### src/rtl/csr_types.sv
// Shared CSR-side definitions for the interrupt source unit.
// Contains the machine interrupt cause codes, the source FSM states and the
// fixed-priority cause encoder.
package csr_types;

    localparam logic [4:0] INT_CODE_NONE = 5'd0;
    localparam logic [4:0] INT_CODE_MSI  = 5'd3;
    localparam logic [4:0] INT_CODE_MTI  = 5'd7;
    localparam logic [4:0] INT_CODE_MEI  = 5'd11;

    typedef enum logic [1:0] {
        IS_IDLE      = 2'd0,
        IS_REQUESTED = 2'd1,
        IS_TAKEN     = 2'd2
    } interrupt_src_state_t;

    // Highest-priority enabled source; en = {mei, msi, mti}, MEI > MSI > MTI.
    function automatic logic [4:0] interrupt_sel_code(input logic [2:0] en);
        logic [4:0] code;
        if (en[2]) begin
            code = INT_CODE_MEI;
        end else if (en[1]) begin
            code = INT_CODE_MSI;
        end else if (en[0]) begin
            code = INT_CODE_MTI;
        end else begin
            code = INT_CODE_NONE;
        end
        return code;
    endfunction

endpackage

### src/rtl/mtimer.sv
// Machine timer: prescaler, free-running 64-bit mtime, software-written
// mtimecmp and the registered mtime >= mtimecmp compare.
module mtimer #(
    parameter int TIMER_DIV = 1
) (
    input  logic        clk,
    input  logic        rst,
    input  logic        reg_we,
    input  logic [1:0]  reg_addr,
    input  logic [31:0] reg_wdata,
    output logic [63:0] mtime,
    output logic        mtip
);

    // A one-bit prescaler is kept even for TIMER_DIV = 1; it simply stays at 0.
    localparam int            PW         = (TIMER_DIV > 1) ? $clog2(TIMER_DIV) : 1;
    localparam logic [PW-1:0] PRESC_LAST = PW'(TIMER_DIV - 1);

    logic [PW-1:0] presc_q;
    logic [63:0]   mtime_q;
    logic [63:0]   mtimecmp_q;
    logic          mtip_q;

    // Prescaler counts 0..TIMER_DIV-1; mtime steps when it wraps.
    always_ff @(posedge clk) begin
        if (rst) begin
            presc_q <= '0;
            mtime_q <= '0;
        end else if (presc_q == PRESC_LAST) begin
            presc_q <= '0;
            mtime_q <= mtime_q + 64'd1;
        end else begin
            presc_q <= presc_q + PW'(1);
        end
    end

    // Compare register, written one 32-bit half at a time; resets to all ones.
    always_ff @(posedge clk) begin
        if (rst) begin
            mtimecmp_q <= '1;
        end else if (reg_we && (reg_addr == 2'd0)) begin
            mtimecmp_q[31:0] <= reg_wdata;
        end else if (reg_we && (reg_addr == 2'd1)) begin
            mtimecmp_q[63:32] <= reg_wdata;
        end
    end

    // Registered unsigned compare keeps the wide comparator off the request path.
    always_ff @(posedge clk) begin
        if (rst) begin
            mtip_q <= 1'b0;
        end else begin
            mtip_q <= (mtime_q >= mtimecmp_q);
        end
    end

    assign mtime = mtime_q;
    assign mtip  = mtip_q;

endmodule

### src/rtl/interrupt_source_unit.sv
// Machine-mode interrupt source unit: synchronizes the external line, holds
// msip, owns the machine timer and raises one prioritized request to gc.
//
//   state        | meaning
//   IS_IDLE      | no request presented; waits for an enabled source
//   IS_REQUESTED | interrupt_pending high; code tracks the best source
//   IS_TAKEN     | gc accepted; code frozen until gc captures the trap PC
module interrupt_source_unit
    import csr_types::*;
#(
    parameter int TIMER_DIV   = 1,
    parameter int SYNC_STAGES = 2
) (
    input  logic        clk,
    input  logic        rst,
    input  logic        ext_irq_async,
    input  logic        reg_we,
    input  logic [1:0]  reg_addr,
    input  logic [31:0] reg_wdata,
    input  logic        mstatus_mie,
    input  logic        mie_meie,
    input  logic        mie_mtie,
    input  logic        mie_msie,
    input  logic        interrupt_taken,
    input  logic        interrupt_pc_capture,
    output logic        interrupt_pending,
    output logic [4:0]  interrupt_code,
    output logic        mip_meip,
    output logic        mip_mtip,
    output logic        mip_msip,
    output logic [63:0] mtime
);

    logic [SYNC_STAGES-1:0] sync_q;
    logic                   msip_q;
    logic [2:0]             en;
    logic                   req;
    logic [4:0]             sel_code;
    interrupt_src_state_t   state_q, state_d;
    logic [4:0]             code_q, code_d;

    mtimer #(
        .TIMER_DIV (TIMER_DIV)
    ) u_mtimer (
        .clk       (clk),
        .rst       (rst),
        .reg_we    (reg_we),
        .reg_addr  (reg_addr),
        .reg_wdata (reg_wdata),
        .mtime     (mtime),
        .mtip      (mip_mtip)
    );

    // Multi-flop synchronizer for the asynchronous external interrupt level.
    always_ff @(posedge clk) begin
        if (rst) begin
            sync_q <= '0;
        end else begin
            sync_q <= {sync_q[SYNC_STAGES-2:0], ext_irq_async};
        end
    end

    assign mip_meip = sync_q[SYNC_STAGES-1];

    // Software interrupt bit, written at register address 2.
    always_ff @(posedge clk) begin
        if (rst) begin
            msip_q <= 1'b0;
        end else if (reg_we && (reg_addr == 2'd2)) begin
            msip_q <= reg_wdata[0];
        end
    end

    assign mip_msip = msip_q;
    assign en       = {mip_meip & mie_meie, msip_q & mie_msie, mip_mtip & mie_mtie};
    assign req      = mstatus_mie & (|en);
    assign sel_code = interrupt_sel_code(en);

    // FSM state and presented cause code registers.
    always_ff @(posedge clk) begin
        if (rst) begin
            state_q <= IS_IDLE;
            code_q  <= INT_CODE_NONE;
        end else begin
            state_q <= state_d;
            code_q  <= code_d;
        end
    end

    // Next state / next code. A take in the same cycle the request withdraws
    // still wins: gc has already committed to the code it saw.
    always_comb begin
        state_d = state_q;
        code_d  = code_q;
        case (state_q)
            IS_IDLE: begin
                if (req) begin
                    state_d = IS_REQUESTED;
                    code_d  = sel_code;
                end
            end
            IS_REQUESTED: begin
                if (interrupt_taken && interrupt_pc_capture) begin
                    state_d = IS_IDLE;
                end else if (interrupt_taken) begin
                    state_d = IS_TAKEN;
                end else if (!req) begin
                    state_d = IS_IDLE;
                end else begin
                    code_d = sel_code;
                end
            end
            IS_TAKEN: begin
                if (interrupt_pc_capture) begin
                    state_d = IS_IDLE;
                end
            end
            default: begin
                state_d = IS_IDLE;
            end
        endcase
    end

    assign interrupt_pending = (state_q == IS_REQUESTED);
    assign interrupt_code    = code_q;

endmodule
### config.mk
export PLATFORM = asap7
export DESIGN_NAME = interrupt_source_unit
export DESIGN_NICKNAME = d
export VERILOG_FILES = /design/src/rtl/csr_types.sv /design/src/rtl/mtimer.sv /design/src/rtl/interrupt_source_unit.sv
export SDC_FILE = /design/constraint.sdc
export NUM_CORES = 1
export LEC_CHECK = 0
export BUFFER_PORTS_ARGS = -buffer_cell BUFx2_ASAP7_75t_R
export CAP_MARGIN = 20
export CORE_ASPECT_RATIO = 0.8
export CORE_MARGIN = 0.75
export CORE_UTILIZATION = 55
export CORNER = TC
export CTS_CLUSTER_SIZE = 30
export DETAILED_ROUTE_END_ITERATION = 10
export GPL_TIMING_DRIVEN = 1
export HOLD_SLACK_MARGIN = 10.0
export PLACE_DENSITY = 0.8
export SLEW_MARGIN = 20
export SYNTH_ARGS = -nofsm -noshare
export SYNTH_HDL_FRONTEND = slang
export SYNTH_HIERARCHICAL = 1
export SYNTH_MINIMUM_KEEP_SIZE = 0
export SYNTH_SLANG_ARGS = --single-unit
export TNS_END_PERCENT = 1
### constraint.sdc
# times in ps, capacitances in fF
create_clock -name clk -period 503 [get_ports clk]
set_input_delay 50.3 -clock clk [delete_from_list [all_inputs] [get_ports clk]]
set_output_delay 50.3 -clock clk [all_outputs]
set_load 1 [all_outputs]
Yosys cells after proc, flatten, opt, wreduce, memory -nomap -nowiden
Cells that the tools add are included.
{"block": "totals", "output_inout_bits": 73, "ff_bits": 140, "latchBits": 0, "n_memories": 0, "mem_bits_ro": 0, "inputBits": 44, "ram_bits": 0, "word_cells": 52}
{"block": "op_classes", "shifts": 0, "order_cmp": 1, "bitwise": 6, "addsub": 2, "n_eq_ne": 9, "div_mod_pow": 0, "muxes": 13, "multipliers": 0, "n_reduce_logical": 12}
{"op": "$add A64 B1 Y64 const B", "count": 1}
{"op": "$ge A64 B64 Y1", "count": 1}
{"op": "$mux W5", "count": 3}
{"op": "$mux W2", "count": 5}
{"op": "$pmux W5 S2", "count": 1}
{"op": "$ne A2 B2 Y1 const B", "count": 4}
{"op": "$mux W3", "count": 2}
{"op": "$pmux W2 S3", "count": 1}
{"op": "$reduce_and A3 Y1", "count": 2}
{"op": "$and A1 B1 Y1", "count": 4}
{"op": "$eq A2 B1 Y1 const B", "count": 2}
{"op": "$eq A2 B2 Y1 const B", "count": 2}
{"op": "$logic_and A1 B1 Y1", "count": 4}
{"op": "$logic_not A2 Y1", "count": 2}
{"op": "$mux W4", "count": 1}
{"op": "$ne A4 B3 Y1 const B", "count": 1}
{"op": "$reduce_or A3 Y1", "count": 1}
{"op": "$not A1 Y1", "count": 2}
{"op": "$reduce_and A2 Y1", "count": 1}
{"op": "$reduce_bool A2 Y1", "count": 1}
{"op": "$reduce_or A2 Y1", "count": 1}
{"op": "$add A1 B1 Y1 const B", "count": 1}

Depth between registers and ports, before layout
Gate-level depths: netlist of run 1.
{"block": "depth", "word_depth": 8, "ltp_mapped": 10}

Hierarchy
The synthesis of run 1 kept the hierarchy.
{"module": "mtimer", "cells_each": 843, "area_each_um2": 108.315, "instances": 1}
{"module": "interrupt_source_unit", "cells_each": 52, "area_each_um2": 6.736, "instances": 1}

Least setup slack after synthesis of run 1
Ideal clock, no wire load.
{"block": "synth_timing", "kind": "register to register", "startpoint": "reg u_mtimer.mtime_q[11] (netlist: u_mtimer/mtime[11])", "endpoint": "reg u_mtimer.mtime_q[63] (netlist: u_mtimer/mtime[63])", "path_slack_ps": 123.8, "t_arrival_ps": 364.2, "synth_period_minus_slack_ps": 379.2, "path_buffers": 0, "stages_incl_launch_ff": 8, "t_required_ps": 488.0, "path_cell_list": "DFFHQNx1 OR5x1 OR5x1 OR4x1 OR5x1 OR4x1 XNOR2x1 AND2x4"}
{"block": "synth_via", "elab_chain_len": 1}
{"item": "start, declared", "line": "mtimer.sv:20", "text": "logic [63:0] mtime_q;"}
{"item": "start signal, assigned", "line": "mtimer.sv:31", "text": "mtime_q <= mtime_q + 64'd1;"}
{"item": "$add A64 B1 Y64", "line": "mtimer.sv:31"}
Every way passes these cells.
A chain may end at the register's enable or synchronous reset.

Final worst setup path of run 1
{"block": "layout_timing", "startpoint": "reg u_mtimer.mtime_q[8] (netlist: u_mtimer/mtime[8])", "endpoint": "reg u_mtimer.mtime_q[63] (netlist: u_mtimer/mtime[63])"}
The elaborated chain is that of the path after synthesis.

==> metrics, run 1 <==
result of the run=finished, final reports clean; Cell Pwr Density=approximately 5500 nW/um^2; number of DRC violations after detailed-routing iteration 0=215; I/O pins=117; final setup TNS=0 ps; prevailing post-synth register cell=DFFHQNx1; number of detailed-routing iterations run before antenna repair=4; core region area=~200 sq um; peak clock frequency supported by timing=2.330 GHz; startpoint of the most critical register-to-register path=u_mtimer/mtime[8]; Slew Limit Fails=0; worst slack after detailed placement=roughly 77 ps; end point of the most critical hold path=interrupt_code[2]; Register-to-Register Path Depth=7; pin count of the biggest net entering global routing=between 60 and 70; non-filler cells in the finished layout=~1,100; commonest non-fill, non-tap cells in the layout=150 x BUFx2, 138 x DFFHQNx1, 85 x INVx1, 82 x OR2x2, 77 x NAND2x1; share of synthesized registers carrying an async set or reset=0%; via count=around 8,500; largest voltage drop on the vdd net=0.002952 V; power share of the sequential group=47.1%; Post-Syn Area per Cell=about 0.13 sq um; post-CTS setup buffer count=0; Worst setup SP type=flip-flop; hold wc startpoint=interrupt_taken; total non-filler cell area in the finished layout=about 130 sq um; chip height=14.44 um; share of layout cells above drive strength 1=45.28%; worst hold path cell count=3; total standard cell area after synthesis=approximately 120 sq um; crit path capture type=flip-flop; Max Buffers Root-to-Sink=2; worst-case hold slack=around 13 ps; detailed placer's ending HPWL=1.922 mm; synthesized netlist net count=939; number of rows in the core area=47; cts-stage hold buffer count=12; area of combinational cells with multiple inputs=67.39 sq um; crit path DAT=498 ps; combinational power share=roughly 6.7%; Clk pwr share=around 46%; synthesized instance count=a little under 900; post-synthesis sequential area ratio=between 30% and 40%; Power Internal=about 550 uW; Worst R2R Setup Slack=roughly 74 ps; worst path required time=approximately 570 ps; DP Area=between 100 and 150 sq um; filler instances=roughly 1,100; max-cap check violation count=0; # resized after CTS=0; worst hold-check path type=primary input to flip-flop; final weighted congestion in routability-driven placement=0.5751; effective utilization at floorplan=about 56%; Synth cell types=between 40 and 50; leakage power total=133.7 nW; endpoints failing setup=0; final worst-path cycle share=85.31%; Sw Ratio=roughly a quarter; number of synthesized register bits=~140; die width=roughly 18 um; Tmin final=between 400 and 500 ps; Setup WS post-layout=about 74 ps; most frequent standard cell in the layout excluding fill and tap cells=BUFx2; antenna cells=0; Routed wire per std cell=approximately 2.3 um; sw power=173.1 uW; maximum fanout along the worst path=10; layout-stage area growth over the synthesis result=14.18%; maximum level of the CTS H-tree=4; Worst Clk Skew=6.000 ps; clock tree from TritonCTS=done; setup repair after global routing missed its margin=no; clock latency on the worst-skew pair=~85 ps; count of clock tree sinks=~140; number of buffers added by the clock tree synthesis step=17; Antenna Nets Post-Route=0; number of instances in the placed design=~1,100; die outline area=about 260 sq um; DRC Markers=0; register cell area after layout=a little over 40 sq um; routed via count divided by cell count=7.549; Tightest Pin Transition=around 220 ps; final hold vios=0; Overall Global Routing Usage=about an eighth; clk root buf=BUFx4; Routed Wire Length=between 2 and 3 mm; clock transition at the registers of the reported paths=~16 ps; yosys warns=33; grt ovf=0; port buffer count=115; worst setup path class=flip-flop to flip-flop; vias in the first global route=approximately 7,600; capture point of the worst reg-to-reg path=u_mtimer/mtime[63]; worst relative slew slack=roughly 32%; wire length of the first global-routing pass=around 3.8 mm; net total in the final layout=about 1,100
[power groups by stage]
stage / logic, mW / clock network [mW] / registers (mW)
2_1_floorplan: 0.0332 / 0 / 0.350
3_3_place_gp: 0.0432 / 0 / 0.352
3_5_place_dp: 0.0436 / 0 / 0.352
4_1_cts: 0.0454 / 0.335 / 0.342
5_1_grt: 0.0509 / 0.346 / 0.342
6_report: 0.0488 / 0.334 / 0.342
[how the worst max path moves through the flow]
stage / startpoint / endpoint / slack (ps)
2_1_floorplan: u_mtimer/mtime[11] / u_mtimer/mtime[63] / 124
6_report: u_mtimer/mtime[8] / u_mtimer/mtime[63] / 74
4_1_cts: u_mtimer/mtime[8] / u_mtimer/mtime[63] / 77
5_1_grt: u_mtimer/mtime[8] / u_mtimer/mtime[63] / 62
3_3_place_gp: u_mtimer/mtime[11] / u_mtimer/mtime[63] / 81
3_5_place_dp: u_mtimer/mtime[8] / u_mtimer/mtime[63] / 77
[critical path: stages, from the launching register on]
cell,delay [ps]
DFFHQNx1,75
OR5x1,55
OR5x1,52
OR4x1,71
OR5x1,72
OR4x1,48
XNOR2x1,16
AND2x4,21
[per-layer routing]
| metal | track usage, % | vias up | routed length (um) |
|---|---|---|---|
| M1 | - | 3282 | - |
| M2 | 29.57 | 4619 | 1057 |
| M3 | 21.80 | 548 | 1164 |
| M4 | 2.956 | 97 | 247 |
| M5 | 3.437 | 0 | 82 |
| M6 | 0 | 0 | 0 |
| M7 | 0 | - | 0 |
[cell type report]
cell class	count	share of cell area (%)
Timing Repair Buffer	155	8.657
Clock inverter	10	0.8657
Tie cell	2	0.06659
Inverter	89	3.008
Tap cell	94	2.087
Multi-Input combinational cell	622	51.30
Clock buffer	22	3.385
Sequential cell	138	30.63
[cells by family after synthesis]
logic type	after synthesis	synth area share, %
and+or+nand+nor	365	28.98
AOI/OAI and AO/OA	160	16.28
DFF	138	34.98
buffers and inverters	133	6.374
xor gates and xnor gates	85	11.94
adders and majority gates	12	1.369
other	2	0.07604
[registers in the layout, summed over array words and instances, names as in the netlist]
signal,flops
sync_q,2
u_mtimer/presc_q,1
u_mtimer/mtime,64
mip_msip,1
u_mtimer/mtimecmp_q,64
state_q,2
u_mtimer/mtip,1
interrupt_code,3
[Yosys cell counts (2+ instances only)]
| cell type | instances | area, sq um |
|---|---|---|
| OR2x2 | 82 | 7.173 |
| OA221x2 | 2 | 0.4666 |
| AO22x1 | 16 | 2.100 |
| OA211x2 | 17 | 1.983 |
| TIELOx1 | 2 | 0.08748 |
| AND3x1 | 22 | 1.925 |
| AND5x1 | 3 | 0.3499 |
| OR4x1 | 36 | 3.674 |
| OR3x1 | 46 | 4.024 |
| OA21x2 | 5 | 0.5103 |
| INVx2 | 3 | 0.1750 |
| XNOR2x1 | 7 | 1.225 |
| AND2x4 | 2 | 0.2916 |
| OA31x2 | 2 | 0.4374 |
| OR5x1 | 16 | 1.866 |
| NOR2x1 | 10 | 0.8748 |
| AO21x1 | 74 | 6.474 |
| BUFx2 | 39 | 2.843 |
| DFFHQNx1 | 138 | 40.24 |
| BUFx3 | 3 | 0.2624 |
| AO221x1 | 8 | 1.166 |
| NOR3x1 | 2 | 0.3208 |
| AO211x2 | 3 | 0.6998 |
| OA222x2 | 4 | 0.6998 |
| BUFx6f | 2 | 0.2916 |
| XOR2x2 | 9 | 1.443 |
| AND4x1 | 5 | 0.5103 |
| AOI22x1 | 2 | 0.2916 |
| NAND2x1 | 77 | 6.736 |
| MAJx2 | 12 | 1.575 |
| AND2x2 | 64 | 5.599 |
| INVx1 | 86 | 3.762 |
| OAI21x1 | 11 | 1.283 |
| OAI22x1 | 3 | 0.4374 |
| AOI221x1 | 3 | 0.6124 |
| XNOR2x2 | 69 | 11.07 |
| OA22x2 | 5 | 0.7290 |
[metrics by stage]
stage                     power [mW]  util (%)
after floorplan               0.3833         -
after global placement        0.3951     60.14
after detailed placement      0.3955     60.14
after CTS                     0.7221     63.30
after global routing          0.7384     64.11
final                         0.7250     64.11
No activity file was read; power rests on OpenSTA's default activity.
==> inputs of run 2 (changes only) <==
CTS_BUF_LIST = BUFx8_ASAP7_75t_R   (was unset)
==> run 2 against run 1 <==
  * Sequential share of layout area is 0.80 points higher
  * Design area shrank 2.5%
  * Clock-buffer cell count shrank 3
  * Via count down 2.5%
  * Core utilization fell by 1.6 points
  * Clock skew down 1.3 ps
  * First-iteration DRC count down 2.8%
  * Global-route usage decreased by 0.16 points
  * Sequential cell count stayed put
==> metrics, run 2 (synthesis gave the netlist of run 1 again) <==
WL M3=~1.1 mm; setup repair after global routing missed its margin=no; crit path DAT=between 400 and 500 ps; final weighted congestion in routability-driven placement=0.5751; Routed Wire Length=2.492 mm; Max Buffers Root-to-Sink=2; vias in the first global route=between 7,000 and 8,000; worst slack after detailed placement=~77 ps; endpoints failing setup=0; max-cap check violation count=0; effective utilization at floorplan=around 56%; Antenna Nets Post-Route=0; wire length of the first global-routing pass=roughly 3.8 mm; maximum fanout along the worst path=10; clock transition at the registers of the reported paths=between 15 and 20 ps; clk root buf=BUFx8; net total in the final layout=slightly above 1,000; final setup TNS=0 ps; I/O pins=117; number of detailed-routing iterations run before antenna repair=4; number of DRC violations after detailed-routing iteration 0=~210; crit path capture type=flip-flop; worst setup path class=flip-flop to flip-flop; pin count of the biggest net entering global routing=65; Cell Pwr Density=between 5000 and 6000 nW/um^2; layout-stage area growth over the synthesis result=11.29%; Slew Limit Fails=0; max incr delay on CP=around 72 ps; die outline area=255.1 sq um; number of buffers added by the clock tree synthesis step=17; most frequent standard cell in the layout excluding fill and tap cells=DFFHQNx1; worst hold-check path type=primary input to flip-flop; routed via count divided by cell count=~7.6; Overall Global Routing Usage=about an eighth; wire length on M2=1.034 mm; most used cell along the critical path=OR5x1; worst relative slew slack=36.53%; total non-filler cell area in the finished layout=128.0 sq um; DP Area=123.2 sq um; Setup WS post-layout=approximately 75 ps; commonest non-fill, non-tap cells in the layout=138 x DFFHQNx1, 117 x BUFx2, 85 x INVx1, 82 x OR2x2, 77 x NAND2x1; largest voltage drop on the vdd net=roughly 0.0027 V; final hold vios=0; Tightest Pin Transition=203.1 ps; antenna cells=0; Worst Clk Skew=approximately 4.7 ps; die width=about 18 um; via count=8,330; Clk pwr share=about two fifths; Tmin final=428.4 ps; Worst setup SP type=flip-flop; Power Internal=495.0 uW; count of clock tree sinks=approximately 140; post-CTS setup buffer count=0; clock latency on the worst-skew pair=about 64 ps; wire length on M4=250 um; final worst-path cycle share=85.18%; share of layout cells above drive strength 1=43.48%; power share of the sequential group=51.6%; maximum level of the CTS H-tree=4; Routed wire per std cell=between 2 and 2.5 um; clock tree from TritonCTS=done; worst-case hold slack=around 23 ps; chip height=14.44 um; worst path required time=553 ps; core region area=about 200 sq um; sw power=between 150 and 200 uW; DRC Markers=0; # resized after CTS=0; leakage power total=129.5 nW; port buffer count=about 120; critical path's slowest cell=OR5x1; final core occ=62.49%; combinational power share=under 10%; Sw Ratio=about 25%; peak clock frequency supported by timing=between 2 and 2.5 GHz; grt ovf=0; detailed placer's ending HPWL=approximately 1.9 mm; crit path cell chain=OR5x1 -> OR5x1 -> OR4x1 -> OR5x1 -> OR4x1 -> XNOR2x1 -> AND2x4; number of rows in the core area=47; result of the run=finished, final reports clean
-- run 2: cell types whose count changed in the layout (fill, tap and decap cells not counted) --
cell / before / now
INVx4: 0 / 1
BUFx10: 18 / 0
BUFx4: 1 / 0
INVx2: 4 / 6
BUFx4f: 2 / 0
BUFx8: 0 / 19
BUFx24: 1 / 0
BUFx2: 150 / 117
-- run 2: routing by layer --
layer  vias up  share of wire, %  track usage [%]
M1        3217                 -                -
M2        4491                41            29.44
M3         523                45            21.23
M4          99                10            3.288
M5           0               3.7            3.086
M6           0                 0                0
M7           -                 0                0
-- run 2: per-stage QoR --
stage                     power, mW  instances
final                        0.6607       1099
after global routing         0.6738       1099
after CTS                    0.6615       1099
after detailed placement     0.3955       1065
after global placement       0.3951       1065
after floorplan              0.3833        895
-- run 2: worst max-delay path: cells and delay by family (launching register included) --
kind,cells,cell delay [ps]
flip-flops,1,72
XOR/XNOR,1,16
AND/OR/NAND/NOR,6,323
-- run 2: power groups by stage --
stage               registers (mW)  clock network (mW)  logic (mW)
detailed placement           0.352                   0      0.0436
finish                       0.341               0.275      0.0442
CTS                          0.341               0.276      0.0440
floorplan                    0.350                   0      0.0332
global placement             0.352                   0      0.0432
global route                 0.341               0.287      0.0461
-- run 2: final timing paths --
check,from,cells after the start,to,slack (ps)
setup / recovery,u_mtimer/mtime[11],7,u_mtimer/mtime[63],75
hold reg to reg,sync_q[0],1,sync_q[1],47
hold / removal,ext_irq_async,3,sync_q[0],23
setup reg to reg,u_mtimer/mtime[11],7,u_mtimer/mtime[63],75
-- run 2: area by class of cell --
cell class                 count  area (sq um)
tap                           94         2.741
clock buffer                  19         3.324
clock inverter                13         1.341
sequential                   138         40.24
timing repair buffer         122         8.967
multi-input combinational    622         67.39
inverter                      89         3.951
tie                            2       0.08748
fill                        1090         76.85
-- run 2: repair_timing --
item,CTS,global route
endpoints found under the hold margin,2,0
setup endpoints to repair,0,0
hold buffers,2,0
==> inputs of run 3 (changes only) <==
PLACE_DENSITY = 0.75   (was 0.8)
==> run 3 against run 2 <==
  * Setup slack improved by 4.0 ps
  * Worst hold slack got worse by 1.3 ps
  * Sequential share of layout area about the same
  * Sequential cell count unchanged
  * Largest power group unchanged
  * Routed wire length decreased by 0.68%
  * Via count decreased by 1.3%
  * Combinational power about the same
  * Highest routed layer unchanged
==> metrics, run 3 (synthesis gave the netlist of run 1 again) <==
count of clock tree sinks=approximately 140; Setup WS post-layout=about 79 ps; Register-to-Register Path Depth=7; # resized after CTS=0; number of rows in the core area=47; Max Buffers Root-to-Sink=2; clock latency on the worst-skew pair=~65 ps; final core occ=62.56%; via count=between 8,000 and 9,000; worst setup path startpoint=u_mtimer/mtime[11]; worst setup path class=flip-flop to flip-flop; startpoint of the most critical register-to-register path=u_mtimer/mtime[11]; wire length of the first global-routing pass=3.811 mm; core region area=204.9 sq um; clock tree from TritonCTS=done; I/O pins=117; maximum fanout along the worst path=10; post-CTS setup buffer count=0; final weighted congestion in routability-driven placement=between 0.5 and 0.6; Tmin final=424.4 ps; pin count of the biggest net entering global routing=76; worst relative slew slack=30.73%; net total in the final layout=between 1,000 and 1,500; die width=~18 um; most frequent standard cell in the layout excluding fill and tap cells=DFFHQNx1; worst slack after detailed placement=just under 80 ps; final setup TNS=0 ps; peak clock frequency supported by timing=roughly 2.4 GHz; final worst-path cycle share=84.38%; worst hold-check path type=primary input to flip-flop; commonest non-fill, non-tap cells in the layout=138 x DFFHQNx1, 117 x BUFx2, 85 x INVx1, 82 x OR2x2, 77 x NAND2x1; largest voltage drop on the vdd net=~0.0027 V; Antenna Nets Post-Route=0; Worst R2R Setup Slack=79 ps; Worst setup SP type=flip-flop; max-cap check violation count=0; capture point of the worst reg-to-reg path=u_mtimer/mtime[63]; max incr delay on CP=just over 70 ps; crit path cell chain=OR5x1 -> OR5x1 -> OR4x1 -> OR5x1 -> OR4x1 -> XNOR2x1 -> AND2x4; number of buffers added by the clock tree synthesis step=17; Cell Pwr Density=roughly 5200 nW/um^2; vias in the first global route=around 7,400; grt ovf=0; critical path's slowest cell=OR5x1; final hold vios=0; die outline area=between 200 and 300 sq um; Slew Limit Fails=0; clock transition at the registers of the reported paths=roughly 17 ps; Overall Global Routing Usage=a little under an eighth; category of cells accounting for the largest share of critical-path delay=simple AND/OR/NAND/NOR gates; crit path capture type=flip-flop; endpoints failing setup=0; routed via count divided by cell count=about 7.5; antenna cells=0; clk root buf=BUFx8; filler instances=between 1,000 and 1,500; cts-stage hold buffer count=2; Routed wire per std cell=around 2.3 um; effective utilization at floorplan=between 50% and 60%; DRC Markers=0; result of the run=finished, final reports clean; number of DRC violations after detailed-routing iteration 0=about 230; Worst Clk Skew=5.464 ps; Tightest Pin Transition=221.7 ps; crit path DAT=roughly 470 ps; chip height=14.44 um; port buffer count=approximately 120; number of detailed-routing iterations run before antenna repair=4; Worst Path Buf+Inv=0; leakage power total=130.2 nW; detailed placer's ending HPWL=1.905 mm; hold wc startpoint=ext_irq_async; Routed Wire Length=2.475 mm; layout-stage area growth over the synthesis result=11.42%; worst hold path cell count=3; worst path required time=around 550 ps; end point of the most critical hold path=sync_q[0]; share of layout cells above drive strength 1=a little over two fifths; most used cell along the critical path=OR5x1; maximum level of the CTS H-tree=4; setup repair after global routing missed its margin=no
==> run 3: worst register-to-register path: cells and delay by family, from the launching register on <==
family / cells / stage delay (ps)
AND/OR/NAND/NOR: 6 / 325
flip-flops: 1 / 70
XOR/XNOR: 1 / 16
==> run 3: report_power, final <==
| part | leakage, nW | total (mW) | switching, mW | internal [mW] |
|---|---|---|---|---|
| combinational | 94.1 | 0.0445 | 0.0222 | 0.0222 |
| sequential | 30.0 | 0.341 | 0.00793 | 0.333 |
| clock | 6.11 | 0.282 | 0.136 | 0.146 |
| total | 130 | 0.668 | 0.166 | 0.501 |
==> run 3: how the worst max path moves through the flow <==
stage | end | slack, ps | cells after the start
after floorplan | u_mtimer/mtime[63] | 124 | 7
after global placement | u_mtimer/mtime[63] | 82 | 7
after detailed placement | u_mtimer/mtime[63] | 78 | 7
after CTS | u_mtimer/mtime[63] | 80 | 7
after global routing | u_mtimer/mtime[63] | 64 | 7
final | u_mtimer/mtime[63] | 79 | 7
==> run 3: routing by layer <==
layer / part of all wire [%] / vias up / global-route usage (%) / wire length (um)
M1: - / 3217 / - / -
M4: 8.3 / 101 / 3.257 / 205
M2: 44 / 4426 / 29.83 / 1085
M5: 3.4 / 0 / 2.942 / 83
M6: 0 / 0 / 0 / 0
M3: 44 / 476 / 21.24 / 1101
M7: 0 / - / 0 / 0
==> run 3: cell type report <==
class | count | area [sq um] | share of cell area (%)
multi-input cells | 622 | 67.39 | 52.57
clock inverters | 12 | 1.108 | 0.8644
well taps | 94 | 2.741 | 2.138
tie cells | 2 | 0.08748 | 0.06824
repair buffers | 123 | 9.171 | 7.154
clock buffers | 20 | 3.499 | 2.730
inverters | 89 | 3.951 | 3.082
flip-flops and latches | 138 | 40.24 | 31.39
==> run 3: per-stage QoR <==
stage / total power, mW / instances / hold slack [ps] / instance area [sq um]
6_report: 0.6677 / 1100 / 21.88 / 128.2
5_1_grt: 0.6825 / 1100 / 19.39 / 128.2
4_1_cts: 0.6691 / 1100 / 21.33 / 128.2
3_5_place_dp: 0.3958 / 1066 / 49.21 / 123.4
3_3_place_gp: 0.3957 / 1066 / 49.03 / 123.4
2_1_floorplan: 0.3833 / 895 / 48.06 / 115.1
